===== config.mk =====
export PLATFORM = ihp-sg13g2
export DESIGN_NAME = cpu_run_monitor_flat
export DESIGN_NICKNAME = d
export VERILOG_FILES = /design/src/rtl/cpu_pkg.sv /design/src/rtl/cpu_run_monitor_if.sv /design/src/rtl/halt_capture.sv /design/src/rtl/cpu_run_monitor.sv /design/src/flat_wrapper.sv
export SDC_FILE = /design/constraint.sdc
export NUM_CORES = 1
export LEC_CHECK = 0
export BUFFER_PORTS_ARGS = -buffer_cell sg13g2_buf_2
export CORE_MARGIN = 20
export CORE_UTILIZATION = 45
export DETAILED_ROUTE_END_ITERATION = 10
export GPL_ROUTABILITY_DRIVEN = 0
export PLACE_DENSITY = 0.68
export SKIP_CTS_REPAIR_TIMING = 1
export SLEW_MARGIN = 40
export SYNTH_ARGS = -nofsm -noshare
export SYNTH_HDL_FRONTEND = slang
export SYNTH_SLANG_ARGS = --single-unit

===== constraint.sdc =====
create_clock -name clk -period 2.2 [get_ports clk]
set_clock_uncertainty 0.15 [all_clocks]
set_input_delay 0.44 -clock clk [delete_from_list [all_inputs] [get_ports clk]]
set_output_delay 0.44 -clock clk [all_outputs]
set_load 0.05 [all_outputs]

===== src/rtl/cpu_pkg.sv =====
// Shared types and helpers for the CPU run monitor: run-state encoding,
// default PC width and a PC-bus slicing helper.
package cpu_pkg;

  typedef enum logic [2:0] {
    S_IDLE  = 3'd0,
    S_RESET = 3'd1,
    S_RUN   = 3'd2,
    S_DRAIN = 3'd3,
    S_DONE  = 3'd4
  } run_state_t;

  localparam int PC_W_DEFAULT = 16;
  localparam int MAX_CORES    = 16;
  localparam int MAX_PC_W     = 64;
  localparam int PC_BUS_MAX   = MAX_CORES * MAX_PC_W;

  // Extracts core idx's PC from a zero-extended bus; bits at or above width are cleared.
  function automatic logic [MAX_PC_W-1:0] pc_slice(input logic [PC_BUS_MAX-1:0] bus,
                                                    input int idx, input int width);
    logic [PC_BUS_MAX-1:0] shifted;
    logic [MAX_PC_W-1:0]   r;
    shifted = bus >> (idx * width);
    r = shifted[MAX_PC_W-1:0];
    for (int b = 0; b < MAX_PC_W; b++) begin
      if (b >= width) r[b] = 1'b0;
    end
    return r;
  endfunction

endpackage


===== src/rtl/cpu_run_monitor_if.sv =====
// Core-side bundle of the run monitor: reset to the cores, per-core halt levels and PCs.
interface cpu_run_monitor_if
  import cpu_pkg::*;
#(
  parameter int NUM_CORES = 1,
  parameter int PC_W      = PC_W_DEFAULT
);
  logic                      core_rst_n;
  logic [NUM_CORES-1:0]      hlt;
  logic [NUM_CORES*PC_W-1:0] pc;

  modport master (output core_rst_n, input hlt, input pc);
  modport slave  (input core_rst_n, output hlt, output pc);
endinterface


===== src/rtl/halt_capture.sv =====
// Per-core halt latch: sticky halted flag plus the PC seen on the first halting RUN cycle.
module halt_capture #(
  parameter int PC_W = 16
) (
  input  logic            clk,
  input  logic            rst_n,
  input  logic            clr,
  input  logic            en,
  input  logic            hlt,
  input  logic [PC_W-1:0] pc,
  output logic            halted,
  output logic [PC_W-1:0] pc_cap
);

  always_ff @(posedge clk or negedge rst_n) begin
    if (!rst_n) begin
      halted <= 1'b0;
      pc_cap <= '0;
    end else if (clr) begin
      halted <= 1'b0;
      pc_cap <= '0;
    end else if (en && hlt && !halted) begin
      halted <= 1'b1;
      pc_cap <= pc;
    end
  end

endmodule


===== src/rtl/cpu_run_monitor.sv =====
// Run controller: sequences core reset, counts RUN cycles, collects per-core halts,
// drains, and flags a watchdog timeout.
module cpu_run_monitor
  import cpu_pkg::*;
#(
  parameter int NUM_CORES    = 1,
  parameter int PC_W         = PC_W_DEFAULT,
  parameter int RST_HOLD     = 2,
  parameter int DRAIN_CYCLES = 1,
  parameter int CNT_W        = 32
) (
  input  logic                      clk,
  input  logic                      rst_n,
  input  logic                      start,
  input  logic [CNT_W-1:0]          timeout_limit,
  cpu_run_monitor_if.master         core,
  output logic                      running,
  output logic                      done,
  output logic                      timed_out,
  output logic [CNT_W-1:0]          cycle_count,
  output logic [NUM_CORES-1:0]      halt_mask,
  output logic [NUM_CORES*PC_W-1:0] halt_pc
);

  localparam int RST_CNT_W = $clog2(RST_HOLD + 1);
  localparam int DRN_W     = (DRAIN_CYCLES > 0) ? $clog2(DRAIN_CYCLES + 1) : 1;
  localparam logic [RST_CNT_W-1:0] RST_LAST = RST_CNT_W'(RST_HOLD - 1);
  localparam logic [DRN_W-1:0]     DRN_LAST = DRN_W'(DRAIN_CYCLES - 1);

  run_state_t           state_q, state_d;
  logic [RST_CNT_W-1:0] rst_cnt_q;
  logic [DRN_W-1:0]     drain_cnt_q;
  logic                 core_rst_q;
  logic                 launch;
  logic                 wd_fire;
  logic                 capture_en;
  logic                 all_halted;
  logic                 wd_expired;
  logic [CNT_W:0]       count_next;
  logic [PC_BUS_MAX-1:0] pc_bus;

  function automatic logic [CNT_W-1:0] sat_inc(input logic [CNT_W-1:0] v);
    return (&v) ? v : v + CNT_W'(1);
  endfunction

  assign capture_en = (state_q == S_RUN);
  // Bits set on this edge count too, so a halt on the final cycle ends the run immediately.
  assign all_halted = &(halt_mask | core.hlt);
  assign count_next = {1'b0, cycle_count} + (CNT_W + 1)'(1);
  assign wd_expired = (timeout_limit != '0) && (count_next >= {1'b0, timeout_limit});
  assign pc_bus     = PC_BUS_MAX'(core.pc);
  assign core.core_rst_n = core_rst_q;

  always_comb begin
    state_d = state_q;
    launch  = 1'b0;
    wd_fire = 1'b0;
    unique case (state_q)
      S_IDLE, S_DONE: begin
        if (start) begin
          state_d = S_RESET;
          launch  = 1'b1;
        end
      end
      S_RESET: begin
        if (rst_cnt_q == RST_LAST) state_d = S_RUN;
      end
      S_RUN: begin
        if (all_halted) begin
          state_d = (DRAIN_CYCLES == 0) ? S_DONE : S_DRAIN;
        end else if (wd_expired) begin
          state_d = S_DONE;
          wd_fire = 1'b1;
        end
      end
      S_DRAIN: begin
        if (drain_cnt_q == DRN_LAST) state_d = S_DONE;
      end
      default: state_d = S_IDLE;
    endcase
  end

  // Outputs are registered from the next state so they line up with state_q.
  always_ff @(posedge clk or negedge rst_n) begin
    if (!rst_n) begin
      state_q     <= S_IDLE;
      rst_cnt_q   <= '0;
      drain_cnt_q <= '0;
      cycle_count <= '0;
      core_rst_q  <= 1'b0;
      running     <= 1'b0;
      done        <= 1'b0;
      timed_out   <= 1'b0;
    end else begin
      state_q    <= state_d;
      core_rst_q <= (state_d == S_RUN) || (state_d == S_DRAIN);
      running    <= (state_d == S_RUN) || (state_d == S_DRAIN);
      done       <= (state_d == S_DONE);

      if (launch)       timed_out <= 1'b0;
      else if (wd_fire) timed_out <= 1'b1;

      if (launch)                   rst_cnt_q <= '0;
      else if (state_q == S_RESET)  rst_cnt_q <= rst_cnt_q + RST_CNT_W'(1);

      if (state_q == S_DRAIN) drain_cnt_q <= drain_cnt_q + DRN_W'(1);
      else                    drain_cnt_q <= '0;

      if (launch)                 cycle_count <= '0;
      else if (state_q == S_RUN)  cycle_count <= sat_inc(cycle_count);
    end
  end

  for (genvar i = 0; i < NUM_CORES; i++) begin : g_core
    logic [PC_W-1:0] pc_now;
    assign pc_now = PC_W'(pc_slice(pc_bus, i, PC_W));

    halt_capture #(.PC_W(PC_W)) u_cap (
      .clk    (clk),
      .rst_n  (rst_n),
      .clr    (launch),
      .en     (capture_en),
      .hlt    (core.hlt[i]),
      .pc     (pc_now),
      .halted (halt_mask[i]),
      .pc_cap (halt_pc[i*PC_W +: PC_W])
    );
  end

endmodule


===== src/flat_wrapper.sv =====
// flat-port wrapper written by rule: the top's interface ports become plain ports
module cpu_run_monitor_flat import cpu_pkg::*;
#(
  parameter int NUM_CORES    = 1,
  parameter int PC_W         = PC_W_DEFAULT,
  parameter int RST_HOLD     = 2,
  parameter int DRAIN_CYCLES = 1,
  parameter int CNT_W        = 32
)
  (clk, rst_n, start, timeout_limit, running, done, timed_out, cycle_count, halt_mask, halt_pc, core_core_rst_n, core_hlt, core_pc);
  cpu_run_monitor_if #(.NUM_CORES(NUM_CORES), .PC_W(PC_W)) core_i ();
  input  logic clk;
  input  logic rst_n;
  input  logic start;
  input  logic [CNT_W-1:0] timeout_limit;
  output logic running;
  output logic done;
  output logic timed_out;
  output logic [CNT_W-1:0] cycle_count;
  output logic [NUM_CORES-1:0] halt_mask;
  output logic [NUM_CORES*PC_W-1:0] halt_pc;
  output wire logic [$bits(core_i.core_rst_n)-1:0] core_core_rst_n;
  input wire logic [$bits(core_i.hlt)-1:0] core_hlt;
  input wire logic [$bits(core_i.pc)-1:0] core_pc;
  assign core_core_rst_n = core_i.core_rst_n;
  assign core_i.hlt = core_hlt;
  assign core_i.pc = core_pc;
  cpu_run_monitor #(.NUM_CORES(NUM_CORES), .PC_W(PC_W), .RST_HOLD(RST_HOLD), .DRAIN_CYCLES(DRAIN_CYCLES), .CNT_W(CNT_W)) u_core (.clk(clk), .rst_n(rst_n), .start(start), .timeout_limit(timeout_limit), .core(core_i), .running(running), .done(done), .timed_out(timed_out), .cycle_count(cycle_count), .halt_mask(halt_mask), .halt_pc(halt_pc));
endmodule

-- Word level (Yosys, flattened, before mapping)
Index checks and enable logic that the tools add are counted.
- register bits after elaboration: 58
- bits of input ports: 52
- output and inout port bits: 53
- logic and storage cells: 61
- add/subtract/negate cells: 4
- order comparisons: 1
- equal/unequal tests: 9
- multiplexer cells: 23
- bitwise logic cells: 1
- reductions and logical operators: 14
- operators with widths (cell ; number):
    $mux 32 ; 3
    $add 32x1->33 const B ; 1
    $ge 33x32->1 ; 1
    $add 32x1->32 const B ; 1
    $mux 16 ; 2
    $reduce_and 32->1 ; 1
    $reduce_bool 32->1 ; 1
    $mux 3 ; 5
    $eq 3x2->1 const B ; 4
    $pmux 3 s4 ; 1
    $mux 1 ; 10
    $reduce_bool 2->1 ; 4
    $eq 3x3->1 const B ; 2
    $mux 2 ; 2
    $eq 3x1->1 const B ; 1
    $logic_and 1x1->1 ; 3
    $logic_not 3->1 ; 1
    $add 2x1->2 const B ; 1
    $eq 2x1->1 const B ; 1
    $ne 2x2->1 const B ; 1
    $reduce_and 2->1 ; 1
    $reduce_or 2->1 ; 1
    $add 1x1->1 const B ; 1
    $logic_not 1->1 ; 1
    other kinds (2) ; 2

-- Depth between registers and ports, before layout
Gate-level depths: netlist of run 1.
- word-level depth: 8
- mapped depth: 15
- gate-level depth less buffers: 10

-- Hierarchy
Synthesis of run 1 repeated with hierarchy kept, for this count alone.
- cells, all modules: 643
- area total of the unflattened synthesis: 8663.3 um^2
- by module, submodules not included (module ; times used ; cells each ; area an instance (um^2) ; sequential area each (um^2)):
    cpu_run_monitor ; 1 ; 569 ; 7148.3 ; 1910.6
    halt_capture ; 1 ; 74 ; 1515.0 ; 832.8

-- Least setup slack after synthesis of run 1
OpenSTA, ideal clock, no wires.
- path kind: flip-flop to flip-flop
- start: register u_core.cycle_count[11]
- end: register u_core.cycle_count[26]
- library setup time: 0.133 ns
- arrival: 1.890 ns
- data required time: 1.917 ns
- slack: 0.028 ns
- stages on the path, launching flop included: 16
- buffers on the path: 6
- period minus slack after synthesis: 2.172 ns
- cells stage by stage: dfrbpq_1 > buf_8 > nand4_1 > buf_2 > nor4_2 > buf_4 > nand4_1 > buf_4 > nor2_2 > nand3_1 > and2_1 > buf_4 > nor2_2 > buf_8 > o21ai_1 > o21ai_1
- longest elaborated chain between the ends: 4
- elaborated cells between the ends (all ways): 7
- those cells by class: add/sub: 1; eq/ne: 1; mux: 3; reduce/logical: 2
- ends and longest elaborated chain (item ; RTL line ; source):
    from (decl) ; cpu_run_monitor.sv:20 ; output logic [CNT_W-1:0] cycle_count,
    from (signal assigned) ; cpu_run_monitor.sv:110 ; else if (state_q == S_RUN) cycle_count <= sat_inc(cycle_count);
    $add 32x1->32 ; cpu_run_monitor.sv:43 ; return (&v) ? v : v + CNT_W'(1);
    $mux 32 ; cpu_run_monitor.sv:43 ;
    $mux 32 ; cpu_run_monitor.sv:110 ;
    $mux 32 ; cpu_run_monitor.sv:109 ; if (launch) cycle_count <= '0;
Several ways; a longest one is shown, not always the timed one. The select of a mux whose other input is x is not followed.
A chain may end at the register's enable or synchronous reset.

-- Worst setup path after layout of run 1
- start: register u_core.cycle_count[4]
- end: register u_core.running
- longest elaborated chain between the ends: 8
- elaborated cells between the ends (all ways): 9
- those cells by class: add/sub: 1; order compare: 1; eq/ne: 2; mux: 3; reduce/logical: 2
- ends and longest elaborated chain (item ; RTL line ; source):
    $add 32x1->33 * ; cpu_run_monitor.sv:49 ; assign count_next = {1'b0, cycle_count} + (CNT_W + 1)'(1);
    $ge 33x32->1 * ; cpu_run_monitor.sv:50 ; assign wd_expired = (timeout_limit != '0) && (count_next >= {1'b0, timeout_limit});
    $logic_and 1x1->1 * ; cpu_run_monitor.sv:50 ;
    $mux 3 * ; cpu_run_monitor.sv:71 ; end else if (wd_expired) begin
    $mux 3 * ; cpu_run_monitor.sv:69 ; if (all_halted) begin
    $pmux 3 s4 * ; cpu_run_monitor.sv:58 ; unique case (state_q)
    named net u_core.state_d[1] ; cpu_run_monitor.sv:30 ; run_state_t state_q, state_d;
    $eq 3x2->1 ; cpu_run_monitor.sv:97 ; running <= (state_d == S_RUN) || (state_d == S_DRAIN);
    $logic_or 1x1->1 * ; cpu_run_monitor.sv:97 ;
    to (signal assigned) ; cpu_run_monitor.sv:97 ;
    to (decl) ; cpu_run_monitor.sv:17 ; output logic running,
Mark *: on every way through the listed nets, which the timed path passes. The rest lies on a longest branch.

==> flow_summary.json, run 1 <==
{
  "crit_chain": "nand4_1 > nor4_2 > buf_8 > buf_2 > and2_2 > xnor2_1 > nand3b_1 > a221oi_1 > a21oi_1 > nor4_1 > nand2_2 > a21o_1",
  "start_util_pct": 47.0,
  "rsz0062_at_grt": "yes",
  "r2r_cells": 12,
  "power_density_nw_per_um2": 337,
  "place_inst": 731,
  "power.leakage_nw": 527,
  "worstSetupPathType": "flip-flop to flip-flop",
  "layout_common_cells": "115 x buf_2, 84 x o21ai_1, 71 x buf_1",
  "synth_warnings": 1,
  "grt_pass1_vias": 4624,
  "final_common_cell": "buf_2",
  "grtUsageTotal_pct": 8.51,
  "crit_path_max_incr_delay_ns": 0.22,
  "dieArea_um2": 30200,
  "routed-via-count": 4841,
  "layout.cells.non_filler": 751,
  "required_ns": 2.18,
  "whs_path_depth": 2,
  "cap_violations": 0,
  "report.final.slew_viol_count": 0,
  "cp-start-kind": "flip-flop",
  "ys_seq_elements": 56,
  "synthSimpleGateAreaFrac_pct": 30.3,
  "wl_metal2_mm": 10.1,
  "setup_viol": 0,
  "syn_nets": 660,
  "syn_area_um2": 8060,
  "nets": 805,
  "design.core.area_um2": 17100,
  "path_clk_slew_ns": 0.05,
  "max_slew_margin_pct": 88.2,
  "drv_fanout": 0,
  "hp-class": "flip-flop to flip-flop",
  "dr.pass1.iters": 4,
  "wl_metal3_mm": 8.76,
  "areaGrowthSynthToFinish_pct": 14.6,
  "yosysUniqueCellTypes": 33,
  "io_pins": 105,
  "dieHeight_um": 174,
  "row_count": 34,
  "grt_max_degree": 9,
  "synth_compound_area_share_pct": 22.7,
  "synth_mux_area_share_pct": 1.13,
  "synth_ff_type": "dfrbpq_1",
  "power.total_mw": 3.11,
  "antenna_found_initial": 0,
  "timing.critical_path.arrival_ns": 2.15,
  "grt-ovfl-total": 0,
  "whs_ns": 0.147,
  "hold_viol": 0,
  "rrSetupSlack_ns": 0.04,
  "rr_startpoint": "u_core.cycle_count[4]",
  "worstSkewPairLatency_ns": 0.24,
  "drc_errors": 0,
  "post-dp-hpwl_mm": 16.0,
  "die_w_um": 174,
  "fin_crit_ns": 2.16,
  "postSynthAreaPerCell_um2": 13.3,
  "pre_cts_ws_ns": -0.00783,
  "root_buffer": "buf_4",
  "cp-end-kind": "flip-flop",
  "synth_comb_area_leader": "simple AND/OR/NAND/NOR gates",
  "tritoncts": "built",
  "whs_endpoint": "u_core.g_core[0].u_cap.pc_cap[4]",
  "status": "finished clean",
  "postPlaceCellArea_um2": 8980,
  "final_area_um2": 9240,
  "critPathSlowestCell": "dfrbpq_1",
  "fin_crit_sh_pct": 98.4,
  "layout-drive-gt1-share_pct": 19.6,
  "n_tap_cell": 0,
  "ant_nets": 0,
  "synth_xor_area_share_pct": 1.98,
  "numPortBuffers": 104,
  "diodes": 0,
  "vias_per_cell": 6.45,
  "min_from": "u_core.g_core[0].u_cap.pc_cap[4]",
  "cp.depth": 12,
  "synthCells": 608,
  "ys_seq_area_share_pct": 34.0,
  "max_freq_mhz": 462,
  "grt_pass1_wl_mm": 30.2,
  "cts-buffers-inserted": 9,
  "drtIter0Drc": 293,
  "htree_num_levels": 3,
  "cts.path.max_buffers": 2,
  "cp_max_fo": 8,
  "ir_worst_vdd_mv": 4.12,
  "routed_wl_mm": 19.9,
  "cp_num_buf_inv": 2,
  "r2r-end": "u_core.running",
  "wl_per_cell_um": 26.4,
  "crit_family": "simple AND/OR/NAND/NOR gates",
  "worstMarginPinSlew_ns": 0.296,
  "worst_slack_ns": 0.0360,
  "cts_sinks": 56,
  "wl_metal4_um": 997
}
==> through the flow <==
step	setup TNS, ns	util [%]
final	0	53.9
after global routing	-0.362	53.9
after CTS	-0.0429	53.1
after detailed placement	-0.00783	52.3
after global placement	0	52.3
after floorplan	0	-
==> synth_stat cells, drive strengths merged, types with 7 or more instances <==
library cell,number,area [um2]
o21ai,84,762
nand2,64,468
buf,56,621
dfrbpq,56,2740
a21oi,47,432
nor2,43,319
nor3,33,299
inv,31,169
nand3,26,236
a21o,23,292
nor4,20,272
nor2b,19,172
nand4,18,196
a22oi,17,184
nand2b,12,109
a221oi,11,160
xnor2,8,116
or2,7,63.5
==> how the worst max path moves through the flow <==
stage | start | endpoint | slack (ns)
final | u_core.cycle_count[4] | u_core.running | 0.04
after global placement | u_core.cycle_count[1] | u_core.running | 0.02
after detailed placement | u_core.cycle_count[1] | u_core.running | -0.008
after floorplan | u_core.cycle_count[11] | u_core.cycle_count[26] | 0.03
after CTS | u_core.cycle_count[1] | u_core.running | -0.04
after global routing | u_core.cycle_count[1] | u_core.running | -0.07
==> flip-flops by register name, summed over array words and instances (netlist names) <==
signal,count
u_core.done,1
u_core.rst_cnt_q,2
u_core.running,1
u_core.g_core.u_cap.halted,1
u_core.timed_out,1
u_core.cycle_count,32
u_core.g_core.u_cap.pc_cap,16
u_core.state_q,1
u_core.drain_cnt_q,1
==> cells by family after synthesis <==
group,after synthesis
mux,5
compound gates,182
xor+xnor,11
simple gates,267
buf+inv,87
flops,56
==> worst min-delay path: stages (launching register included) <==
cell and delay [ns]:
dfrbpq_1 0.19, nand2_1 0.04, o21ai_1 0.05
==> cell type report <==
| class | count | area [um2] |
|---|---|---|
| Clock buffer | 9 | 131 |
| Inverter | 31 | 169 |
| Timing Repair Buffer | 190 | 1630 |
| Sequential cell | 56 | 2750 |
| Fill cell | 1045 | 7910 |
| Multi-Input combinational cell | 465 | 4560 |
==> where the power goes <==
part	internal, mW	switching (mW)
clock	0.152	0.231
combinational	0.339	0.706
sequential	1.61	0.0714
total	2.10	1.01
==> routing by layer <==
layer	up-vias	part of all wire [%]	track usage (%)
Metal5	-	0	0
Metal4	2	5.0	0.104
Metal3	175	44	13.6
Metal2	2181	51	21.2
Metal1	2483	-	-
(Power assumes the default switching activity.)
==> run 2, diff against run 1 <==
--- a/config.mk
+++ b/config.mk
@@ -11,6 +11,7 @@
 export DETAILED_ROUTE_END_ITERATION = 10
 export GPL_ROUTABILITY_DRIVEN = 0
 export PLACE_DENSITY = 0.68
+export RECOVER_POWER = 25
 export SKIP_CTS_REPAIR_TIMING = 1
 export SLEW_MARGIN = 40
 export SYNTH_ARGS = -nofsm -noshare
==> flow_summary.json, run 2 (same netlist as run 1, synthesis figures left out) <==
{
  "finalSetupTns_ns": 0,
  "drv_fanout": 0,
  "vias_per_cell": 6.45,
  "power_density_nw_per_um2": 337,
  "routed-via-count": 4841,
  "antenna_found_initial": 0,
  "tritoncts": "built",
  "nets": 805,
  "cp_num_buf_inv": 2,
  "io_pins": 105,
  "wl_metal4_um": 966,
  "hp-class": "flip-flop to flip-flop",
  "max_slew_margin_pct": 88.2,
  "grt_max_degree": 9,
  "cts-buffers-inserted": 9,
  "layout-drive-gt1-share_pct": 19.4,
  "path_clk_slew_ns": 0.05,
  "ir_worst_vdd_mv": 4.12,
  "final_common_cell": "buf_2",
  "critPathSlowestCell": "dfrbpq_1",
  "crit_chain": "nand4_1 > nor4_2 > buf_8 > buf_2 > and2_2 > xnor2_1 > nand3b_1 > a221oi_1 > a21oi_1 > nor4_1 > nand2_2 > a21o_1",
  "htree_num_levels": 3,
  "die_w_um": 174,
  "wl_per_cell_um": 26.4,
  "largest-register": "u_core.cycle_count",
  "drtIter0Drc": 293,
  "fin_crit_sh_pct": 98.0,
  "diodes": 0,
  "ant_nets": 0,
  "crit_path_max_incr_delay_ns": 0.22,
  "wl_metal3_mm": 8.75,
  "power.leakage_nw": 527,
  "rsz0062_at_grt": "yes",
  "drc_errors": 0,
  "grtUsageTotal_pct": 8.51,
  "cp_max_fo": 8,
  "status": "finished clean",
  "timing.critical_path.arrival_ns": 2.14,
  "dieArea_um2": 30200,
  "worstSkewPairLatency_ns": 0.24,
  "report.final.slew_viol_count": 0,
  "worstMarginPinSlew_ns": 0.296,
  "n_tap_cell": 0,
  "hold_viol": 0,
  "areaGrowthSynthToFinish_pct": 14.6,
  "post-dp-hpwl_mm": 16.0,
  "power.total_mw": 3.11,
  "utilization_pct": 53.9,
  "largest_register_ffs": 32,
  "setup_viol": 0,
  "layout_common_cells": "114 x buf_2, 84 x o21ai_1, 72 x buf_1",
  "cp-start-kind": "flip-flop",
  "routed_wl_mm": 19.8,
  "dr.pass1.iters": 4,
  "start_util_pct": 47.0,
  "required_ns": 2.18,
  "cts.path.max_buffers": 2,
  "cap_violations": 0,
  "grt_pass1_wl_mm": 30.2,
  "row_count": 34,
  "root_buffer": "buf_4",
  "grt_pass1_vias": 4624,
  "design.core.area_um2": 17100,
  "max_freq_mhz": 464,
  "numPortBuffers": 104,
  "wl_metal2_mm": 10.1,
  "reg_top3": "u_core.cycle_count: 32 flops, u_core.g_core.u_cap.pc_cap: 16 flops, u_core.rst_cnt_q: 2 flops",
  "grt-ovfl-total": 0,
  "cts_sinks": 56,
  "dieHeight_um": 174,
  "worstSetupPathType": "flip-flop to flip-flop",
  "crit_family": "simple AND/OR/NAND/NOR gates",
  "cp-end-kind": "flip-flop",
  "fin_crit_ns": 2.16
}
## run 2: report_power, final
part	internal, mW	switching, mW
logic	0.338	0.707
clock network	0.152	0.231
registers	1.61	0.0716
## run 2: final cells by class
| type | count | area, um2 |
|---|---|---|
| clock buffers | 9 | 131 |
| fillers | 1046 | 7910 |
| inverters | 31 | 169 |
| multi-input cells | 465 | 4560 |
| flip-flops and latches | 56 | 2750 |
| repair buffers | 190 | 1630 |
## run 2: worst register-to-register path: stages (launching register included)
cell      delay, ns
dfrbpq_1       0.22
nand4_1        0.20
nor4_2         0.19
buf_8          0.13
buf_2          0.11
and2_2         0.14
xnor2_1        0.10
nand3b_1       0.13
a221oi_1       0.20
a21oi_1        0.11
nor4_1         0.16
nand2_2        0.09
a21o_1         0.12
## run 2: stage by stage
stage          instance area (um2)  setup slack [ns]  hold WS (ns)  instances
4_1_cts                       9110           -0.0401         0.150        740
6_report                      9240            0.0446         0.147        751
2_1_floorplan                 8060            0.0277         0.125        608
3_3_place_gp                  8980            0.0151         0.132        731
3_5_place_dp                  8980          -0.00783         0.137        731
5_1_grt                       9240           -0.0684         0.162        751
## run 2: metal layers
layer	global-route usage, %	part of all wire, %	up-vias
Metal1	-	-	2482
Metal5	0	0	-
Metal2	21.2	51	2189
Metal4	0.104	4.9	2
Metal3	13.6	44	168
## run 2: path summary, 6_finish.rpt
path | start | cells past startpoint | slack [ns] | end
setup / recovery | u_core.cycle_count[4] | 12 | 0.04 | u_core.running
hold / removal | u_core.g_core[0].u_cap.pc_cap[4] | 2 | 0.15 | u_core.g_core[0].u_cap.pc_cap[4]
setup reg to reg | u_core.cycle_count[4] | 12 | 0.04 | u_core.running
hold reg to reg | u_core.g_core[0].u_cap.pc_cap[4] | 2 | 0.15 | u_core.g_core[0].u_cap.pc_cap[4]
max in group asynchronous | rst_n | 3 | 0.98 | u_core.cycle_count[28]
min in group asynchronous | rst_n | 1 | 0.35 | u_core.cycle_count[7]
==> run 3, diff against run 2 <==
--- a/config.mk
+++ b/config.mk
@@ -7,10 +7,9 @@
 export LEC_CHECK = 0
 export BUFFER_PORTS_ARGS = -buffer_cell sg13g2_buf_2
 export CORE_MARGIN = 20
-export CORE_UTILIZATION = 45
+export CORE_UTILIZATION = 40
 export DETAILED_ROUTE_END_ITERATION = 10
 export GPL_ROUTABILITY_DRIVEN = 0
-export PLACE_DENSITY = 0.68
 export RECOVER_POWER = 25
 export SKIP_CTS_REPAIR_TIMING = 1
 export SLEW_MARGIN = 40
==> flow_summary.json, run 3 (same netlist as run 1, synthesis figures left out) <==
{
  "status": "finished clean",
  "ant_nets": 0,
  "dr.pass1.iters": 4,
  "power.leakage_nw": 643,
  "cap_violations": 0,
  "reg_top3": "u_core.cycle_count: 32 flops, u_core.g_core.u_cap.pc_cap: 16 flops, u_core.rst_cnt_q: 2 flops",
  "cp_num_buf_inv": 2,
  "grt_pass1_vias": 4888,
  "internal-power_mw": 2.26,
  "drtIter0Drc": 389,
  "whs_path_depth": 2,
  "vias_per_cell": 6.41,
  "max_freq_mhz": 468,
  "post-dp-hpwl_mm": 16.5,
  "areaGrowthSynthToFinish_pct": 17.6,
  "hp-class": "flip-flop to flip-flop",
  "power.total_mw": 3.30,
  "r2r-end": "u_core.running",
  "grt_max_degree": 9,
  "cp-end-kind": "flip-flop",
  "r2r_cells": 12,
  "diodes": 0,
  "grtUsageTotal_pct": 8.05,
  "critPathSlowestCell": "nand4_1",
  "pre_cts_ws_ns": -0.0376,
  "final_area_um2": 9480,
  "grt_pass1_wl_mm": 31.4,
  "timing.critical_path.arrival_ns": 2.05,
  "routed-via-count": 4940,
  "dieArea_um2": 33100,
  "worstSkewPairLatency_ns": 0.18,
  "required_ns": 2.11,
  "grt-ovfl-total": 0,
  "report.final.slew_viol_count": 0,
  "p_sw_share_pct": 31.5,
  "ir_worst_vdd_mv": 3.90,
  "tritoncts": "built",
  "numPortBuffers": 104,
  "fin_crit_sh_pct": 97.0,
  "max_slew_margin_pct": 86.1,
  "crit_chain": "nand4_1 > nor4_2 > buf_2 > buf_2 > nand4_1 > nor3_2 > a21oi_1 > a221oi_1 > a21oi_2 > nor4_2 > nand2_2 > a21o_1",
  "postPlaceCellArea_um2": 9080,
  "design.core.area_um2": 19300,
  "cp-start-kind": "flip-flop",
  "fin_crit_ns": 2.14,
  "rrSetupSlack_ns": 0.06,
  "worst_slack_ns": 0.0649,
  "wl_per_cell_um": 26.4,
  "nets": 825,
  "start_util_pct": 41.8,
  "finalSetupTns_ns": 0,
  "setup_viol": 0,
  "drv_fanout": 0,
  "crit_path_max_incr_delay_ns": 0.21,
  "layout.cells.non_filler": 771,
  "worstSetupPathType": "flip-flop to flip-flop",
  "io_pins": 105,
  "largest_register_ffs": 32,
  "switchingPower_mw": 1.04,
  "crit_start": "u_core.cycle_count[10]",
  "routed_wl_mm": 20.3,
  "die_w_um": 182,
  "rr_startpoint": "u_core.cycle_count[10]",
  "row_count": 36,
  "htree_num_levels": 3,
  "power_frac_comb_pct": 31.9,
  "cp.depth": 12,
  "cts-buffers-inserted": 9,
  "path_clk_slew_ns": 0.03,
  "worstMarginPinSlew_ns": 0.349,
  "dieHeight_um": 182,
  "layout-drive-gt1-share_pct": 18.3,
  "p_seq_share_pct": 51.2,
  "place_inst": 746,
  "root_buffer": "buf_8",
  "antenna_found_initial": 0,
  "crit_family": "simple AND/OR/NAND/NOR gates",
  "final_common_cell": "buf_2",
  "rsz0062_at_grt": "yes",
  "cp_max_fo": 5,
  "hold_viol": 0,
  "cts_sinks": 56,
  "worstSetupEndpoint": "u_core.running",
  "layout_common_cells": "110 x buf_2, 97 x buf_1, 84 x o21ai_1",
  "n_tap_cell": 0,
  "largest-register": "u_core.cycle_count",
  "power_density_nw_per_um2": 348,
  "drc_errors": 0,
  "cts.path.max_buffers": 2,
  "clockPowerShare_pct": 16.9
}
-- run 3: cell types whose count changed in the layout (fill, tap and decap cells not counted), moves of 2 or more --
cell      delta
dfrbpq_2     -2
dfrbpq_1     +2
buf_1       +25
buf_8       +10
buf_4       -11
buf_2        -4
nand2_2      +2
nand2_1      -2
-- run 3: metrics by stage --
stage / utilization (%) / hold WS, ns
finish: 49.2 / 0.144
global route: 49.2 / 0.160
CTS: 48.2 / 0.145
detailed placement: 47.1 / 0.136
global placement: 47.1 / 0.131
floorplan: - / 0.125
-- run 3: worst reg2reg max path, stage by stage (launching register included) --
cell and delay (ns):
dfrbpq_1 0.18, nand4_1 0.19, nor4_2 0.19, buf_2 0.15
buf_2 0.11, nand4_1 0.21, nor3_2 0.13, a21oi_1 0.10
a221oi_1 0.12, a21oi_2 0.10, nor4_2 0.16, nand2_2 0.10
a21o_1 0.12
-- run 3: metal layers --
layer / wire length, um / track usage [%]
Metal5: 0 / 0
Metal4: 664 / 0.257
Metal2: 10700 / 20.0
Metal3: 9010 / 12.8
-- run 3: worst min-delay path by stage --
stage	from	endpoint	slack, ns
after global placement	u_core.g_core[0].u_cap.pc_cap[10]	u_core.g_core[0].u_cap.pc_cap[10]	0.13
after CTS	u_core.g_core[0].u_cap.pc_cap[6]	u_core.g_core[0].u_cap.pc_cap[6]	0.14
after floorplan	u_core.drain_cnt_q	u_core.drain_cnt_q	0.13
final	u_core.g_core[0].u_cap.pc_cap[5]	u_core.g_core[0].u_cap.pc_cap[5]	0.14
after detailed placement	u_core.g_core[0].u_cap.pc_cap[6]	u_core.g_core[0].u_cap.pc_cap[6]	0.14
after global routing	u_core.g_core[0].u_cap.pc_cap[1]	u_core.g_core[0].u_cap.pc_cap[1]	0.16
-- run 3: power groups by stage --
stage	logic [mW]	clock network (mW)	registers, mW
5_1_grt	1.13	0.603	1.70
6_report	1.05	0.557	1.69
2_1_floorplan	0.510	0	1.92
4_1_cts	1.05	0.568	1.69
3_3_place_gp	1.03	0	1.70
3_5_place_dp	1.05	0	1.70
-- run 3: area by class of cell --
class                           count  area, um2
Sequential cell                    56       2750
Clock buffer                        9        212
Timing Repair Buffer              210       1770
Multi-Input combinational cell    465       4580
Inverter                           31        169
Fill cell                        1226       9790
